===== src/rtl/flow_led_pkg.sv =====
// Shared status encoding for the control FSM and the flowing-light driver.
// Also holds the direction encoding used when FLOW_BOUNCE_EN is defined.
package flow_led_pkg;

    localparam int STATUS_W = 2;

    typedef logic [STATUS_W-1:0] status_t;

    localparam status_t ST_LOW   = 2'd0;
    localparam status_t ST_MID   = 2'd1;
    localparam status_t ST_HIGH  = 2'd2;
    localparam status_t ST_PAUSE = 2'd3;

    localparam logic DIR_LEFT  = 1'b0;
    localparam logic DIR_RIGHT = 1'b1;

endpackage


===== src/rtl/flow_led_driver_if.sv =====
// Status-in / pattern-out bundle between the control side (master) and the LED driver (slave).
interface flow_led_driver_if
    import flow_led_pkg::*;
#(
    parameter int N_LED = 8
);

    status_t            status;
    logic [N_LED-1:0]   led;
    logic               tick;
    logic               paused;

    modport master (output status, input led, input tick, input paused);
    modport slave  (input status, output led, output tick, output paused);

endinterface


===== src/rtl/flow_led_driver_step_prescaler.sv =====
// Speed-selected step timer: picks the divider from status, counts, holds while paused,
// and strobes step on the edge where the pattern must advance.
module step_prescaler
    import flow_led_pkg::*;
#(
    parameter int DIV_LOW  = 50_000_000,
    parameter int DIV_MID  = 25_000_000,
    parameter int DIV_HIGH = 12_500_000
) (
    input  logic    clk,
    input  logic    rst_n,
    input  status_t status,
    output logic    step
);

    localparam int CNT_W = (DIV_LOW > 1) ? $clog2(DIV_LOW) : 1;

    localparam logic [CNT_W-1:0] LOW_M1  = CNT_W'(DIV_LOW - 1);
    localparam logic [CNT_W-1:0] MID_M1  = CNT_W'(DIV_MID - 1);
    localparam logic [CNT_W-1:0] HIGH_M1 = CNT_W'(DIV_HIGH - 1);

    logic [CNT_W-1:0] cnt_q;
    logic [CNT_W-1:0] cnt_d;
    logic [CNT_W-1:0] div_m1;
    logic             hold;

    always_comb begin
        div_m1 = LOW_M1;
        hold   = 1'b0;
        case (status)
            ST_LOW:  div_m1 = LOW_M1;
            ST_MID:  div_m1 = MID_M1;
            ST_HIGH: div_m1 = HIGH_M1;
            default: hold   = 1'b1;
        endcase
    end

    // ">=" lets a speed-up fire immediately when the held count already exceeds the new limit.
    always_comb begin
        step  = !hold && (cnt_q >= div_m1);
        cnt_d = cnt_q;
        if (!hold) begin
            cnt_d = step ? '0 : cnt_q + CNT_W'(1);
        end
    end

    always_ff @(posedge clk or negedge rst_n) begin
        if (!rst_n) begin
            cnt_q <= '0;
        end else begin
            cnt_q <= cnt_d;
        end
    end

endmodule


===== src/rtl/flow_led_driver.sv =====
// One-hot flowing-light driver with speed/pause control and an exported step pulse.
// Define FLOW_BOUNCE_EN for a ping-pong pattern instead of the circular rotate.
module flow_led_driver
    import flow_led_pkg::*;
#(
    parameter int N_LED    = 8,
    parameter int DIV_LOW  = 50_000_000,
    parameter int DIV_MID  = 25_000_000,
    parameter int DIV_HIGH = 12_500_000
) (
    input  logic              clk,
    input  logic              rst_n,
    flow_led_driver_if.slave  bus
);

    logic             step;
    logic [N_LED-1:0] led_q;
    logic [N_LED-1:0] led_d;
    logic             tick_q;
    logic             tick_d;
    logic             paused_q;
    logic             paused_d;

    step_prescaler #(
        .DIV_LOW  (DIV_LOW),
        .DIV_MID  (DIV_MID),
        .DIV_HIGH (DIV_HIGH)
    ) u_step_prescaler (
        .clk    (clk),
        .rst_n  (rst_n),
        .status (bus.status),
        .step   (step)
    );

`ifdef FLOW_BOUNCE_EN
    logic dir_q;
    logic dir_d;

    // Direction flips on the edge that lights an end LED, so each end shows for one step only.
    always_comb begin
        led_d = led_q;
        dir_d = dir_q;
        if (step) begin
            if (dir_q == DIR_LEFT) begin
                led_d = led_q << 1;
                if (led_d[N_LED-1]) dir_d = DIR_RIGHT;
            end else begin
                led_d = led_q >> 1;
                if (led_d[0]) dir_d = DIR_LEFT;
            end
        end
    end

    always_ff @(posedge clk or negedge rst_n) begin
        if (!rst_n) begin
            dir_q <= DIR_LEFT;
        end else begin
            dir_q <= dir_d;
        end
    end
`else
    always_comb begin
        led_d = led_q;
        if (step) begin
            led_d = {led_q[N_LED-2:0], led_q[N_LED-1]};
        end
    end
`endif

    always_comb begin
        tick_d   = step;
        paused_d = (bus.status == ST_PAUSE);
    end

    always_ff @(posedge clk or negedge rst_n) begin
        if (!rst_n) begin
            led_q    <= N_LED'(1);
            tick_q   <= 1'b0;
            paused_q <= 1'b0;
        end else begin
            led_q    <= led_d;
            tick_q   <= tick_d;
            paused_q <= paused_d;
        end
    end

    assign bus.led    = led_q;
    assign bus.tick   = tick_q;
    assign bus.paused = paused_q;

endmodule


===== src/flat_wrapper.sv =====
// flat-port wrapper written by rule: the top's interface ports become plain ports
module flow_led_driver_flat import flow_led_pkg::*;
#(
    parameter int N_LED    = 8,
    parameter int DIV_LOW  = 50_000_000,
    parameter int DIV_MID  = 25_000_000,
    parameter int DIV_HIGH = 12_500_000
)
  (clk, rst_n, bus_status, bus_led, bus_tick, bus_paused);
  flow_led_driver_if #(.N_LED(N_LED)) bus_i ();
  input  logic clk;
  input  logic rst_n;
  input wire logic [$bits(bus_i.status)-1:0] bus_status;
  output wire logic [$bits(bus_i.led)-1:0] bus_led;
  output wire logic [$bits(bus_i.tick)-1:0] bus_tick;
  output wire logic [$bits(bus_i.paused)-1:0] bus_paused;
  assign bus_i.status = bus_status;
  assign bus_led = bus_i.led;
  assign bus_tick = bus_i.tick;
  assign bus_paused = bus_i.paused;
  flow_led_driver #(.N_LED(N_LED), .DIV_LOW(DIV_LOW), .DIV_MID(DIV_MID), .DIV_HIGH(DIV_HIGH)) u_core (.clk(clk), .rst_n(rst_n), .bus(bus_i));
endmodule

===== config.mk =====
export PLATFORM = ihp-sg13g2
export DESIGN_NAME = flow_led_driver_flat
export DESIGN_NICKNAME = d
export VERILOG_FILES = /design/src/rtl/flow_led_pkg.sv /design/src/rtl/flow_led_driver_if.sv /design/src/rtl/flow_led_driver_step_prescaler.sv /design/src/rtl/flow_led_driver.sv /design/src/flat_wrapper.sv
export SDC_FILE = /design/constraint.sdc
export NUM_CORES = 1
export LEC_CHECK = 0
export BUFFER_PORTS_ARGS = -buffer_cell sg13g2_buf_4
export CAP_MARGIN = 20
export CORE_ASPECT_RATIO = 0.5
export CORE_MARGIN = 35
export CORE_UTILIZATION = 40
export DETAILED_ROUTE_END_ITERATION = 10
export HOLD_SLACK_MARGIN = 0.02
export MAX_ROUTING_LAYER = Metal4
export PLACE_DENSITY_LB_ADDON = 0.2
export SETUP_SLACK_MARGIN = 0.5
export SYNTH_ARGS = -nofsm -noshare
export SYNTH_HDL_FRONTEND = slang
export SYNTH_SLANG_ARGS = --single-unit

===== constraint.sdc =====
create_clock -name clk -period 2.3 [get_ports clk]
set_clock_uncertainty 0.1 [all_clocks]
set_input_delay 0.23 -clock clk [delete_from_list [all_inputs] [get_ports clk]]
set_output_delay 0.23 -clock clk [all_outputs]
set_load 0.005 [all_outputs]

==> impl_metrics.toml, run 1 <==
[run_status]
run_status = "complete, no violations"

[clock_network]
cts_resizes = 0
clkSlewWorstSetupHoldPaths_ns = 0.04
cts_root_buf = "sg13g2_buf_4"
clk_path_buf_depth = 2
htreeDepth = 3
cts_buffers = 9
cts_tree = "done"
cts.sink_count = 36
worstSkewPairLatency_ns = 0.22
postCtsHoldBufs = 0
cts_setup_buffers = 0

[floorplanning]
number_of_i_o_pins = 14
die_h_um = 138
count_of_inserted_tapcells = 0
fp.dieArea_um2 = 28300
floorplan.initialDensity_pct = 42.3
rows = 17
core_um2 = 8700
fp.dieW_um = 206

[pwr]
internal_power_uw = 1220
total_switching_power_uw = 274
maximum_ir_drop_on_the_vdd_rail_v = 0.00393
fin_total_pwr_uw = 1490
power.share.clock_pct = 19.6
netSwitchingFraction_pct = 18.3
static-leakage-power_uw = 0.307
seq_power_share_pct = 68.4
power_density_nw_per_um2 = 370
p_comb_share_pct = 11.9

[worst_setup_path]
critical_path_buf_inv_count = 3
worstPathArrival_ns = 1.68
max_stage_delay_ns = 0.33
path_class = "in2reg"
critPathTopFamily = "simple AND/OR/NAND/NOR gates"
critical_path.startpoint_type = "input pin"
worstPathCellList = "buf_4 > buf_1 > nand2_1 > inv_1 > or4_1 > nor4_2 > nand4_1 > xor2_1 > nor2_1"
critical_path.slowest_cell = "sg13g2_nor4_2"
cp_data_required_time_ns = 2.31
critPathMaxFanout = 8
timing.critical_path.to_type = "flop"

[sta]
setup_viol_count_final = 0
fmaxAchievable_mhz = 598
rsz0062_at_grt = "false"
finalHoldViolCount = 0
drv_fanout = 0
holdWs_ns = 0.0801
period_needed_ns = 1.67
final.setup.tns_ns = 0
timing_worst_slew_pin_value_ns = 0.321
timing.final.max_slew_violations = 0
period_share_pct = 72.7
timing.slew.headroom_pct = 87.2

[yosys]
synth_comb_area_leader = "simple AND/OR/NAND/NOR gates"
synth_compound_area_share_pct = 8.23
postSynthRegisterBits = 36
postSynthAreaPerCell_um2 = 16.5
post_synth_xor_area_fraction_pct = 9.86
yosys-mux-area-fraction_pct = 4.93
syn_area_um2 = 3680
synth.net_count = 227
synth.yosys.seq_area_share_pct = 47.9
gate_count_post_synth = 223
synth_cell_type_count = 31
synthSimpleGateAreaFrac_pct = 25.1
synth_warnings = 1

[global_route]
maximum_number_of_pins_on_one_net_before_global_route_repair = 9
first_global_vias = 1673
total_overflow_reported_by_the_global_router = 0
first_pass_grt_wire_length_um = 9810
groute.usage.overall_pct = 4.04
antenna_found_initial = 0

[drt]
routedLengthmetal2_um = 2940
first_pass_iters = 4
drtIter0Drc = 46
routedWlPerCell_um = 23.4
vias_per_cell = 6.15
route.final.wire_length_um = 5950
antenna_violating_nets_post_route = 0
drc = 0
vias = 1561
wl_metal4_um = 32
routed-wl-metal3_um = 2980

[layout]
final_net_count = 256
layout.cell_area.non_filler_um2 = 4030
antenna_cells = 0
area_delta_synth_final_pct = 9.52
post_route_cells_drive_above_1_share_pct = 10.2

[placement]
place_area_um2 = 3880
post-dp-hpwl_um = 4630
port-buffer-count = 13
place_congestion = 0.594

[run]
drv_cap = 0

[min_path]
hp-class = "in2async"
[state kept, by name, summed over array words and instances, names as in the netlist]
| register | count |
|---|---|
| u_core.u_step_prescaler.cnt_q | 26 |
| u_core.bus.led | 8 |
| u_core.bus.paused | 1 |
| u_core.bus.tick | 1 |
[final timing paths]
path                                                               from                                            end  slack [ns]  depth (start not counted)
min in group clk                          u_core.bus.led[0]$_DFFE_PN1P_                  u_core.bus.led[0]$_DFFE_PN1P_        0.23                          1
setup reg to reg           u_core.u_step_prescaler.cnt_q[2]$_DFFE_PN0P_                  u_core.bus.led[4]$_DFFE_PN0P_        0.72                          7
hold reg to reg                           u_core.bus.led[0]$_DFFE_PN1P_                  u_core.bus.led[0]$_DFFE_PN1P_        0.23                          1
max in group asynchronous                                         rst_n  u_core.u_step_prescaler.cnt_q[20]$_DFFE_PN0P_        1.46                          3
setup / recovery                                          bus_status[0]  u_core.u_step_prescaler.cnt_q[25]$_DFFE_PN0P_        0.63                          9
hold / removal                                                    rst_n                  u_core.bus.led[1]$_DFFE_PN0P_        0.08                          1
[layer usage]
layer | global-route usage (%) | part of all wire [%] | vias to the layer above
Metal1 | - | - | 849
Metal4 | 0 | 0.54 | 0
Metal2 | 6.34 | 49 | 705
Metal5 | - | 0 | -
Metal3 | 5.45 | 50 | 7
[kinds of logic (layout without fill, tap and decap cells)]
| family | count (synthesis) | count (layout) |
|---|---|---|
| and+or+nand+nor | 104 | 104 |
| buffers and inverters | 19 | 50 |
| DFF | 36 | 36 |
| AOI/OAI and AO/OA | 29 | 29 |
| xor gates and xnor gates | 25 | 25 |
| muxes | 10 | 10 |
[placed cells by master, fill, tap and decap left out, drive strengths merged, types with 2 or more instances in the layout]
master,n
nand2b,6
nor3,6
and2,6
dfrbpq,36
nand2,17
inv,15
nand3b,3
a21o,2
o21ai,11
nor4,2
buf,35
nand4,6
a221oi,4
nand3,13
nor2b,3
a22oi,3
xor2,15
nor2,35
mux2,10
xnor2,10
a21oi,9
and4,3
and3,2
[per-stage QoR]
step / util [%] / cells / worst slack [ns]
floorplan: - / 223 / 0.816
global placement: 44.6 / 241 / 0.437
detailed placement: 44.6 / 241 / 0.392
CTS: 46.3 / 254 / 0.644
global route: 46.3 / 254 / 0.555
finish: 46.3 / 254 / 0.628
[final cells by class]
class,count,area (um^2)
multi-input cells,168,1770
repair buffers,26,285
clock buffers,9,131
fillers,532,4670
flip-flops and latches,36,1760
inverters,11,59.9
clock inverters,4,21.8
[power groups by stage]
stage	Clock, uW	Combinational (uW)	Sequential, uW
6_report	293	178	1020
5_1_grt	325	201	1030
4_1_cts	304	186	1020
3_5_place_dp	0	185	1030
3_3_place_gp	0	183	1030
2_1_floorplan	0	101	1020
[synthesized netlist by cell type, drive strengths merged]
cell type | number | area, um^2
dfrbpq | 36 | 1760
nor2 | 35 | 254
nand2 | 17 | 123
xor2 | 15 | 218
nand3 | 13 | 118
inv | 11 | 59.9
o21ai | 11 | 99.8
mux2 | 10 | 181
xnor2 | 10 | 145
a21oi | 9 | 87.1
buf | 8 | 87.1
and2 | 6 | 54.4
nand2b | 6 | 54.4
nand4 | 6 | 65.3
nor3 | 6 | 54.4
a221oi | 4 | 58.1
a22oi | 3 | 32.5
and4 | 3 | 43.5
nand3b | 3 | 38.1
nor2b | 3 | 30.8
a21o | 2 | 25.4
and3 | 2 | 25.4
nor4 | 2 | 32.7
or3 | 1 | 12.7
or4 | 1 | 14.5
Power figures use the tool's default switching activity.
==> run 2, diff against run 1 <==
==> constraint.sdc (replaced) <==
create_clock -name clk -period 1.6 [get_ports clk]
set_clock_uncertainty 0.1 [all_clocks]
set_input_delay 0.16 -clock clk [delete_from_list [all_inputs] [get_ports clk]]
set_output_delay 0.16 -clock clk [all_outputs]
set_load 0.005 [all_outputs]
==> impl_metrics.toml, run 2 (same netlist as run 1, synthesis figures left out) <==
[layout]
stdcell_count = 300
layout.cell_area.non_filler_um2 = 4660
final_net_count = 299
area_delta_synth_final_pct = 26.5
most_common_cell_after_layout_fill_and_taps_aside = "sg13g2_buf_1"
regMostFlops = "u_core.u_step_prescaler.cnt_q"
layout_common_cells = "sg13g2_buf_1 (45), sg13g2_nor2_2 (23), sg13g2_buf_4 (22), sg13g2_dfrbpq_1 (22), sg13g2_nand2_1 (16)"
max_ffs_per_register = 26
post_route_cells_drive_above_1_share_pct = 28.0
antenna_cells = 0

[drt]
route.final.wire_length_um = 7010
vias_per_cell = 5.74
drtIter0Drc = 92
first_pass_iters = 4
vias = 1723
drc = 0
routedWlPerCell_um = 23.4
antenna_violating_nets_post_route = 0

[pwr]
power_density_nw_per_um2 = 490
maximum_ir_drop_on_the_vdd_rail_v = 0.00397
netSwitchingFraction_pct = 19.7
static-leakage-power_uw = 0.277
seq_power_share_pct = 64.8
internal_power_uw = 1830
power.share.clock_pct = 20.0
p_comb_share_pct = 15.2
total_switching_power_uw = 448
fin_total_pwr_uw = 2280

[sta]
setup_ws_ns = 0.145
fmaxAchievable_mhz = 688
period_share_pct = 90.9
finalHoldViolCount = 0
timing.slew.headroom_pct = 90.5
timing_worst_slew_pin_value_ns = 0.239
timing.final.max_slew_violations = 0
setup_viol_count_final = 0
final.setup.tns_ns = 0
period_needed_ns = 1.45
drv_fanout = 0
rsz0062_at_grt = "true"

[floorplanning]
die_h_um = 138
core_um2 = 8700
rows = 17
count_of_inserted_tapcells = 0
fp.dieArea_um2 = 28300
fp.dieW_um = 206
floorplan.initialDensity_pct = 42.3
number_of_i_o_pins = 14

[clock_network]
cts_root_buf = "sg13g2_buf_4"
cts_buffers = 9
clkSlewWorstSetupHoldPaths_ns = 0.05
htreeDepth = 3
cts.sink_count = 36
clk_path_buf_depth = 2
worstSkewPairLatency_ns = 0.23
cts_tree = "done"

[worst_setup_path]
cp_data_required_time_ns = 1.61
critPathMaxFanout = 3
worstPathCellList = "nand3_1 > o21ai_1 > a221oi_1 > buf_1 > buf_1 > buf_1 > buf_1 > nand3b_1 > a221oi_1 > o21ai_1"
worstPathArrival_ns = 1.46
critical_path.startpoint_type = "flop"
critical_path_buf_inv_count = 4
max_stage_delay_ns = 0.20
path_class = "reg2reg"
critical_path.slowest_cell = "sg13g2_dfrbpq_2"
critical-path-top-cell-by-count = "sg13g2_buf_1"
timing.critical_path.to_type = "flop"
critPathTopFamily = "compound AO/OA/AOI/OAI gates"

[run]
drv_cap = 0

[global_route]
total_overflow_reported_by_the_global_router = 0
grt_util_metal3_pct = 6.08
first_pass_grt_wire_length_um = 11000
grt.metal2_usage_pct = 7.00
grt-busiest-layer = "Metal2"
first_global_vias = 1849
groute.usage.overall_pct = 4.54
maximum_number_of_pins_on_one_net_before_global_route_repair = 9
antenna_found_initial = 0
globalRoutemetal4Util_pct = 0.180

[min_path]
hp-class = "in2reg"

[placement]
pre_cts_slack_ns = 0.0739
post-dp-hpwl_um = 4890
place_area_um2 = 4020
placed_cells_incl_taps = 256
place_congestion = 0.604
port-buffer-count = 13

[run_status]
run_status = "complete, no violations"
-- run 2: final timing paths --
| path | startpoint | to | slack (ns) | cells after the start |
|---|---|---|---|---|
| min in group asynchronous | rst_n | u_core.u_step_prescaler.cnt_q[4]$_DFFE_PN0P_ | 0.41 | 2 |
| max reg2reg | u_core.u_step_prescaler.cnt_q[3]$_DFFE_PN0P_ | u_core.u_step_prescaler.cnt_q[21]$_DFFE_PN0P_ | 0.15 | 10 |
| max in group asynchronous | rst_n | u_core.u_step_prescaler.cnt_q[15]$_DFFE_PN0P_ | 0.68 | 3 |
| min reg2reg | u_core.bus.led[0]$_DFFE_PN1P_ | u_core.bus.led[0]$_DFFE_PN1P_ | 0.22 | 1 |
| max | u_core.u_step_prescaler.cnt_q[3]$_DFFE_PN0P_ | u_core.u_step_prescaler.cnt_q[21]$_DFFE_PN0P_ | 0.15 | 10 |
| min | bus_status[1] | u_core.u_step_prescaler.cnt_q[21]$_DFFE_PN0P_ | 0.14 | 5 |
-- run 2: final cells by class --
cell class / instances / area (um^2)
multi-input combinational: 168 / 1900
clock inverter: 4 / 21.8
clock buffer: 12 / 152
timing repair buffer: 69 / 729
inverter: 11 / 61.7
sequential: 36 / 1790
fill: 498 / 4040
-- run 2: worst reg2reg max path: stages (launching register included) --
cell and delay (ns):
sg13g2_dfrbpq_2 0.20, sg13g2_nand3_1 0.14, sg13g2_o21ai_1 0.13, sg13g2_a221oi_1 0.12
sg13g2_buf_1 0.09, sg13g2_buf_1 0.07, sg13g2_buf_1 0.07, sg13g2_buf_1 0.07
sg13g2_nand3b_1 0.10, sg13g2_a221oi_1 0.15, sg13g2_o21ai_1 0.08
-- run 2: repair_timing --
item                                    4_1_cts  5_1_grt
hold buffers                                  0        1
pin swaps                                    29       11
hold endpoints to repair                      0        2
gates resized for setup                      46       13
setup buffers                                23        4
endpoints found under the setup margin       35       35
-- run 2: metal layers --
| layer | wire, um | up-vias |
|---|---|---|
| Metal5 | 0 | - |
| Metal4 | 215 | 0 |
| Metal3 | 3300 | 29 |
| Metal2 | 3500 | 755 |
| Metal1 | - | 939 |
-- run 2: power by group through the flow --
stage	logic [uW]	clock network, uW	registers [uW]
5_1_grt	378	502	1490
2_1_floorplan	151	0	1470
6_report	346	457	1480
3_3_place_gp	273	0	1480
3_5_place_dp	275	0	1490
4_1_cts	318	464	1480
-- run 2: stage by stage --
stage,util (%),hold WS (ns)
finish,53.5,0.142
global placement,46.3,0.217
CTS,52.2,0.0328
floorplan,-,0.157
detailed placement,46.3,0.214
global route,53.5,0.154
==> run 3, diff against run 2 <==
--- a/config.mk
+++ b/config.mk
@@ -10,10 +10,11 @@
 export CORE_ASPECT_RATIO = 0.5
 export CORE_MARGIN = 35
 export CORE_UTILIZATION = 40
+export CTS_CLUSTER_DIAMETER = 30
 export DETAILED_ROUTE_END_ITERATION = 10
 export HOLD_SLACK_MARGIN = 0.02
 export MAX_ROUTING_LAYER = Metal4
-export PLACE_DENSITY_LB_ADDON = 0.2
+export PLACE_DENSITY_LB_ADDON = 0.05
 export SETUP_SLACK_MARGIN = 0.5
 export SYNTH_ARGS = -nofsm -noshare
 export SYNTH_HDL_FRONTEND = slang
==> impl_metrics.toml, run 3 (same netlist as run 1, synthesis figures left out) <==
[layout]
num-fill-cells = 490
finish.utilization_pct = 56.7
layout_common_cells = "sg13g2_buf_1 (57), sg13g2_nor2_1 (25), sg13g2_buf_4 (22)"
final_net_count = 320
multi_input_gate_area_um2 = 1890
post_route_cells_drive_above_1_share_pct = 30.3
most_common_cell_after_layout_fill_and_taps_aside = "sg13g2_buf_1"
max_ffs_per_register = 26
regArea_um2 = 1800
antenna_cells = 0
area_delta_synth_final_pct = 34.1
regMostFlops = "u_core.u_step_prescaler.cnt_q"

[drt]
routed-wl-metal3_um = 3450
antenna_violating_nets_post_route = 0
routedWlPerCell_um = 23.9
route.final.wire_length_um = 7640
routed.top_layer = "Metal4"
vias_per_cell = 5.74
vias = 1836
drc = 0
first_pass_iters = 4
routedLengthmetal2_um = 4050
wl_metal4_um = 134
drtIter0Drc = 125

[floorplanning]
rows = 17
number_of_i_o_pins = 14
count_of_inserted_tapcells = 0
fp.dieW_um = 206
floorplan.initialDensity_pct = 42.3
core_um2 = 8700
die_h_um = 138
fp.dieArea_um2 = 28300

[sta]
finalHoldViolCount = 0
timing.slew.headroom_pct = 91.0
timing.final.max_slew_violations = 0
rsz0062_at_grt = "true"
period_needed_ns = 1.40
period_share_pct = 87.4
drv_fanout = 0
final.setup.tns_ns = 0
setup_viol_count_final = 0
fmaxAchievable_mhz = 715
setup_ws_ns = 0.202
timing_worst_slew_pin_value_ns = 0.225

[global_route]
maximum_number_of_pins_on_one_net_before_global_route_repair = 9
antenna_found_initial = 0
first_global_vias = 1864
total_overflow_reported_by_the_global_router = 0
groute.usage.overall_pct = 4.87
first_pass_grt_wire_length_um = 11700

[pwr]
netSwitchingFraction_pct = 19.4
fin_total_pwr_uw = 2280
total_switching_power_uw = 443
power.share.clock_pct = 19.4
internal_power_uw = 1840
maximum_ir_drop_on_the_vdd_rail_v = 0.00430
power_density_nw_per_um2 = 462
static-leakage-power_uw = 0.265
p_comb_share_pct = 16.1
seq_power_share_pct = 64.5

[placement]
port-buffer-count = 13
post-dp-hpwl_um = 5100
place_congestion = 0.597
pre_cts_slack_ns = 0.0308

[clock_network]
postCtsHoldBufs = 0
cts_buffers = 9
cts_tree = "done"
cts_root_buf = "sg13g2_buf_4"
clk_path_buf_depth = 2
clkSlewWorstSetupHoldPaths_ns = 0.04
worstSkewPairLatency_ns = 0.22
cts.sink_count = 36
htreeDepth = 3

[worst_setup_path]
cp_data_required_time_ns = 1.61
cp-startpoint = "u_core.u_step_prescaler.cnt_q[3]$_DFFE_PN0P_"
worst-r2r-cell-count = 8
worstPathArrival_ns = 1.40
timing.reg2reg.setup_slack_ns = 0.20
critical_path.startpoint_type = "flop"
path_class = "reg2reg"
timing.rr.start = "u_core.u_step_prescaler.cnt_q[3]$_DFFE_PN0P_"
timing.critical_path.to_type = "flop"
crit-reg2reg-capture = "u_core.bus.led[1]$_DFFE_PN0P_"
critPathMaxFanout = 8

[run_status]
run_status = "complete, no violations"

[run]
drv_cap = 0

[min_path]
hp-class = "in2async"
## run 3: cell count changes in the layout (fill, tap and decap cells not counted), moves of 3 or more
cell / delta
sg13g2_inv_1: -3
sg13g2_buf_8: -4
sg13g2_buf_16: +5
sg13g2_buf_1: +12
sg13g2_nand2_1: -5
sg13g2_dfrbpq_1: -7
sg13g2_nor2_1: +13
sg13g2_nand2_2: +5
sg13g2_buf_2: +8
sg13g2_dfrbpq_2: +7
sg13g2_inv_2: +3
sg13g2_nor2_2: -13
## run 3: worst max-delay path by stage
stage	end	depth (start not counted)
4_1_cts	u_core.bus.led[1]$_DFFE_PN0P_	8
2_1_floorplan	u_core.bus.led[2]$_DFFE_PN0P_	8
3_5_place_dp	u_core.u_step_prescaler.cnt_q[3]$_DFFE_PN0P_	10
5_1_grt	u_core.u_step_prescaler.cnt_q[18]$_DFFE_PN0P_	7
3_3_place_gp	u_core.u_step_prescaler.cnt_q[3]$_DFFE_PN0P_	10
6_report	u_core.bus.led[1]$_DFFE_PN0P_	8
## run 3: area by class of cell
| cell class | instances | share of cell area (%) |
|---|---|---|
| Multi-Input combinational cell | 168 | 38.2 |
| Sequential cell | 36 | 36.5 |
| Timing Repair Buffer | 90 | 20.5 |
| Clock buffer | 11 | 2.94 |
| Inverter | 11 | 1.36 |
| Clock inverter | 4 | 0.441 |
## run 3: critical path, cell delays in order (launching register included)
cell	delay (ns)
sg13g2_dfrbpq_2	0.20
sg13g2_nand3_1	0.12
sg13g2_o21ai_1	0.12
sg13g2_a221oi_1	0.12
sg13g2_nand3b_1	0.17
sg13g2_a21oi_2	0.11
sg13g2_buf_8	0.11
sg13g2_buf_16	0.08
sg13g2_mux2_1	0.15
## run 3: per-stage QoR
stage | std cells | hold slack, ns | instance area (um^2)
finish | 320 | 0.0477 | 4930
global route | 320 | 0.0294 | 4930
CTS | 301 | 0.0424 | 4610
detailed placement | 256 | 0.212 | 4040
global placement | 256 | 0.211 | 4040
floorplan | 223 | 0.157 | 3730
## run 3: repair_timing
item	CTS	global route
setup endpoints to repair	35	35
setup buffers	30	19
cloned	0	0
gates resized for setup	33	39
pin swaps	19	26
## run 3: metal layers
metal	vias to the layer above	track usage, %
Metal5	-	-
Metal2	815	8.05
Metal1	983	-
Metal3	38	6.23
Metal4	0	0
## run 3: power by group through the flow
| stage | Clock (uW) | Combinational [uW] | Sequential, uW |
|---|---|---|---|
| CTS | 455 | 337 | 1470 |
| floorplan | 0 | 151 | 1470 |
| global placement | 0 | 287 | 1480 |
| global route | 492 | 407 | 1480 |
| finish | 442 | 367 | 1470 |
| detailed placement | 0 | 291 | 1480 |
